[src/rtl/seq_mag_comparator.sv]
// seq_mag_comparator: time-multiplexed WIDTH-bit magnitude comparator.
// Walks the operands CHUNK bits per clock, MSB chunk first, and stops on the
// first differing chunk. Start/busy/done handshake; gt/eq/lt are held until
// the next completed compare.
// Build option: define SIGNED_CMP_EN to treat operands as two's complement.
module seq_mag_comparator #(
  parameter int unsigned WIDTH = 8,
  parameter int unsigned CHUNK = 2
) (
  input  logic             clk,
  input  logic             rst_n,
  input  logic             start,
  input  logic [WIDTH-1:0] a,
  input  logic [WIDTH-1:0] b,
  output logic             busy,
  output logic             done,
  output logic             gt,
  output logic             eq,
  output logic             lt
);

  localparam int unsigned NCHUNK = WIDTH / CHUNK;
  localparam int unsigned IDXW   = (NCHUNK > 1) ? $clog2(NCHUNK) : 1;

  localparam logic [0:0] S_IDLE = 1'b0;
  localparam logic [0:0] S_RUN  = 1'b1;

  localparam logic [IDXW-1:0] IDX_TOP = IDXW'(NCHUNK - 1);

  logic [0:0]       state_q, state_d;
  logic [WIDTH-1:0] a_q, a_d;
  logic [WIDTH-1:0] b_q, b_d;
  logic [IDXW-1:0]  idx_q, idx_d;
  logic             busy_q, busy_d;
  logic             done_q, done_d;
  logic             gt_q, gt_d;
  logic             eq_q, eq_d;
  logic             lt_q, lt_d;

  logic [CHUNK-1:0] chunk_a;
  logic [CHUNK-1:0] chunk_b;

  // Select the chunk under comparison from the latched operands.
  always_comb begin
    chunk_a = '0;
    chunk_b = '0;
    for (int unsigned i = 0; i < NCHUNK; i++) begin
      if (idx_q == IDXW'(i)) begin
        chunk_a = a_q[i*CHUNK +: CHUNK];
        chunk_b = b_q[i*CHUNK +: CHUNK];
      end
    end
`ifdef SIGNED_CMP_EN
    // Inverting the sign bit maps two's complement order onto unsigned order.
    if (idx_q == IDX_TOP) begin
      chunk_a[CHUNK-1] = ~chunk_a[CHUNK-1];
      chunk_b[CHUNK-1] = ~chunk_b[CHUNK-1];
    end
`endif
  end

  // Next-state logic for the IDLE/RUN controller and result registers.
  always_comb begin
    state_d = state_q;
    a_d     = a_q;
    b_d     = b_q;
    idx_d   = idx_q;
    busy_d  = busy_q;
    done_d  = 1'b0;
    gt_d    = gt_q;
    eq_d    = eq_q;
    lt_d    = lt_q;
    case (state_q)
      S_IDLE: begin
        if (start) begin
          a_d     = a;
          b_d     = b;
          idx_d   = IDX_TOP;
          busy_d  = 1'b1;
          state_d = S_RUN;
        end
      end
      S_RUN: begin
        if (chunk_a != chunk_b) begin
          gt_d    = (chunk_a > chunk_b);
          lt_d    = (chunk_a < chunk_b);
          eq_d    = 1'b0;
          done_d  = 1'b1;
          busy_d  = 1'b0;
          state_d = S_IDLE;
        end else if (idx_q == '0) begin
          gt_d    = 1'b0;
          lt_d    = 1'b0;
          eq_d    = 1'b1;
          done_d  = 1'b1;
          busy_d  = 1'b0;
          state_d = S_IDLE;
        end else begin
          idx_d = idx_q - IDXW'(1);
        end
      end
      default: begin
        state_d = S_IDLE;
        busy_d  = 1'b0;
      end
    endcase
  end

  // State and result registers with asynchronous active-low reset.
  always_ff @(posedge clk or negedge rst_n) begin
    if (!rst_n) begin
      state_q <= S_IDLE;
      a_q     <= '0;
      b_q     <= '0;
      idx_q   <= '0;
      busy_q  <= 1'b0;
      done_q  <= 1'b0;
      gt_q    <= 1'b0;
      eq_q    <= 1'b0;
      lt_q    <= 1'b0;
    end else begin
      state_q <= state_d;
      a_q     <= a_d;
      b_q     <= b_d;
      idx_q   <= idx_d;
      busy_q  <= busy_d;
      done_q  <= done_d;
      gt_q    <= gt_d;
      eq_q    <= eq_d;
      lt_q    <= lt_d;
    end
  end

  assign busy = busy_q;
  assign done = done_q;
  assign gt   = gt_q;
  assign eq   = eq_q;
  assign lt   = lt_q;

endmodule

[config.mk]
export PLATFORM = ihp-sg13g2
export DESIGN_NAME = seq_mag_comparator
export DESIGN_NICKNAME = d
export VERILOG_FILES = /design/src/rtl/seq_mag_comparator.sv
export SDC_FILE = /design/constraint.sdc
export NUM_CORES = 1
export LEC_CHECK = 0
export BUFFER_PORTS_ARGS = -buffer_cell sg13g2_buf_2
export CAP_MARGIN = 0
export CORE_MARGIN = 20
export CORE_UTILIZATION = 39
export DETAILED_ROUTE_END_ITERATION = 8
export GPL_TIMING_DRIVEN = 0
export PLACE_DENSITY = 0.67
export SYNTH_ARGS = -nofsm -noshare
export SYNTH_HDL_FRONTEND = slang
export SYNTH_SLANG_ARGS = --single-unit
[constraint.sdc]
create_clock -name clk -period 1.7 [get_ports clk]
set_input_delay 0.17 -clock clk [delete_from_list [all_inputs] [get_ports clk]]
set_output_delay 0.17 -clock clk [all_outputs]
set_load 0.02 [all_outputs]
==> flow_metrics.tcl <==
set metrics [dict create \
    cts.hold.buffers_added 0 \
    worst_slew_pin_slew_ps 216 \
    cts_sinks 24 \
    period_minus_slack_ps 1230 \
    criticalPathCategory "register to register" \
    antenna_cells 0 \
    fp.dieW_um 112 \
    yosys_warnings 1 \
    place_area_um2 2260 \
    drv_fanout 0 \
    postSynthAreaPerCell_um2 24.5 \
    overflow 0 \
    max_freq_ghz 0.810 \
    clock_latency_ps 190 \
    routabilityCongestion 0.510 \
    power_density_nw_per_um2 954 \
    worstReg2RegStart "state_q" \
    internal-power_mw 1.66 \
    wl_metal4_um 6 \
    cp_slowest_cell "dfrbpq_1" \
    slew_viol_final 0 \
    vias 666 \
    switching_power_mw 0.556 \
    die-area_um2 12500 \
    rr_endpoint "a_q[3]" \
    cp.arrival_ps 1310 \
    synthCells 82 \
    synthesis.area_um2 2010 \
    worstPathRequired_ps 1770 \
    yosysMostFrequentCell "dfrbpq_1" \
    holdCritPathClass "input port to register" \
    tapCellCount 0 \
    h-tree-depth 2 \
    rsz0062_at_grt "no" \
    dieHeight_um 112 \
    r2r_slack_ps 470 \
    clkPwrFrac_pct 10.0 \
    setup_viol 0 \
    yosys.area.top_type_share_pct 58.5 \
    grt_pass1_vias 771 \
    r2r_cells 5 \
    grt_max_degree 9 \
    row_count 18 \
    antenna_left 0 \
    max_stage_delay_ps 230 \
    synthTopCellsByCount "dfrbpq_1 (24), mux2_1 (16), o21ai_1 (6)" \
    yosys-top-cells-area "dfrbpq_1 (58%), mux2_1 (14%), mux4_1 (7.6%), o21ai_1 (2.7%), buf_16 (2.3%)" \
    final_nets 136 \
    power_leakage_nw 174 \
    clk_transition_reported_paths_ps 40 \
    seqPwrFrac_pct 54.5 \
    sw_frac_of_total_pct 25.1 \
    cp-startpoint "state_q" \
    wl_metal2_um 1530 \
    remaining_drc_errors 0 \
    portBuffers 23 \
    hpwl_um 2440 \
    cts.path.max_buffers 2 \
    status "finished clean" \
    root_buffer "buf_4" \
    final.period_utilization_pct 72.6 \
    start_util_pct 41.3 \
    design_area_um2 2330 \
    syn2layout_area_growth_pct 15.8 \
    slew-limit-headroom_pct 91.4 \
    fin_skew_ps 3.83 \
    cp_common_cell "buf_1" \
    yosysUniqueCellTypes 21 \
    layout-drive-gt1-share_pct 28.7 \
    p_comb_share_pct 35.6 \
    cts_inserted_buffers 5 \
    path_cells "nor2b_1 > buf_1 > buf_1 > buf_1 > mux2_1" \
    maxCapViolCount 0 \
    avgViaCountPerCell 5.79 \
    setup-tns-final_ps 0 \
    hold_end "a_q[6]" \
    grt_antenna_before_repair 0 \
    dr.pass1.iters 4 \
    synth_fp_nets 101 \
    grt_usage_pct 3.72 \
    crit_path_start_kind "register" \
    hold_viol 0 \
    min-delay-start "a[6]" \
    ys.flop_type "dfrbpq_1" \
    hold_depth 2 \
    endpoint_kind "register" \
    cts_resized 0 \
    wl_metal3_um 1520 \
    ys_seq_area_share_pct 58.5 \
    coreArea_um2 4870 \
    cts_tree "built" \
    drtIter0Drc 18 \
    wirelength_um 3050 \
    avgRoutedWirePerCell_um 26.5 \
    pin_count 24 \
    cts_setup_buffers 0 \
    worstPathMaxFanout 8 \
    grt_pass1_wl_um 4830 \
    synth_top_cell_by_area "dfrbpq_1" \
    ys_ff_latch 24 \
    ir_worst_vdd_mv 6.62 \
]
layout make-up:
class	count	area, µm²
repair buffers	28	245
multi-input cells	48	717
fillers	274	2540
plain buffers	4	83.5
clock buffers	5	72.6
flip-flops and latches	24	1180
inverters	6	34.5
state kept, by name (all words and copies together), names as in the netlist:
name and count:
idx_q 2, a_q 8, eq 1, gt 1
lt 1, done 1, busy 1, b_q 8
state_q 1
metrics by stage:
step / worst slack [ps] / hold slack (ps) / total power [mW] / utilization, % / cells
6_report: 466 / 165 / 2.22 / 47.8 / 115
5_1_grt: 367 / 154 / 2.34 / 47.8 / 115
4_1_cts: 440 / 158 / 2.23 / 47.8 / 115
3_5_place_dp: 425 / 284 / 2.01 / 46.3 / 110
3_3_place_gp: 518 / 274 / 1.99 / 45.6 / 105
2_1_floorplan: 611 / 267 / 1.84 / - / 82
cell usage in the layout (no fill, tap or decap), types with 2 or more instances in the layout:
cell type | Yosys | final
xor2_1 | 2 | 2
a22oi_1 | 2 | 2
buf_1 | 2 | 7
dfrbpq_1 | 24 | 24
buf_4 | 0 | 5
nand3_1 | 3 | 3
o21ai_1 | 6 | 6
nor2b_1 | 3 | 3
nor2_1 | 3 | 3
inv_1 | 5 | 5
a21oi_1 | 2 | 2
mux4_1 | 4 | 4
mux2_1 | 16 | 16
nand2b_1 | 2 | 2
buf_2 | 0 | 23
per-layer routing:
layer	global-route usage (%)	vias to the layer above	share of wire (%)
Metal4	0	0	0.20
Metal1	-	377	-
Metal5	0	-	0
Metal2	8.52	287	50
Metal3	6.60	2	50
cells by family (layout without fill, tap and decap cells):
| logic type | count (synthesis) | after routing | synth area share [%] |
|---|---|---|---|
| muxes | 20 | 20 | 22.0 |
| DFF | 24 | 24 | 58.5 |
| AOI/OAI and AO/OA | 10 | 10 | 4.69 |
| xor gates and xnor gates | 2 | 2 | 1.44 |
| buffers and inverters | 10 | 43 | 5.87 |
| and+or+nand+nor | 16 | 16 | 7.49 |
worst max-delay path: cells and delay by family, from the launching register on:
family	cells	cell delay, ps
multiplexers	1	210
buffers and inverters	3	600
AND/OR/NAND/NOR	1	80
flip-flops	1	230
power groups by stage:
stage / Clock (mW) / Sequential (mW) / Combinational (mW)
after global placement: 0 / 1.22 / 0.773
after detailed placement: 0 / 1.22 / 0.793
after global routing: 0.246 / 1.23 / 0.861
after CTS: 0.227 / 1.21 / 0.795
after floorplan: 0 / 1.22 / 0.620
final: 0.221 / 1.21 / 0.790
worst max-delay path by stage:
stage / end / slack, ps / depth (start not counted)
2_1_floorplan: idx_q[0] / 610 / 6
3_3_place_gp: a_q[3] / 520 / 5
3_5_place_dp: b_q[3] / 430 / 6
4_1_cts: b_q[3] / 440 / 5
5_1_grt: a_q[3] / 370 / 5
6_report: a_q[3] / 470 / 5
Note: power is estimated with default switching activity, not from simulation.
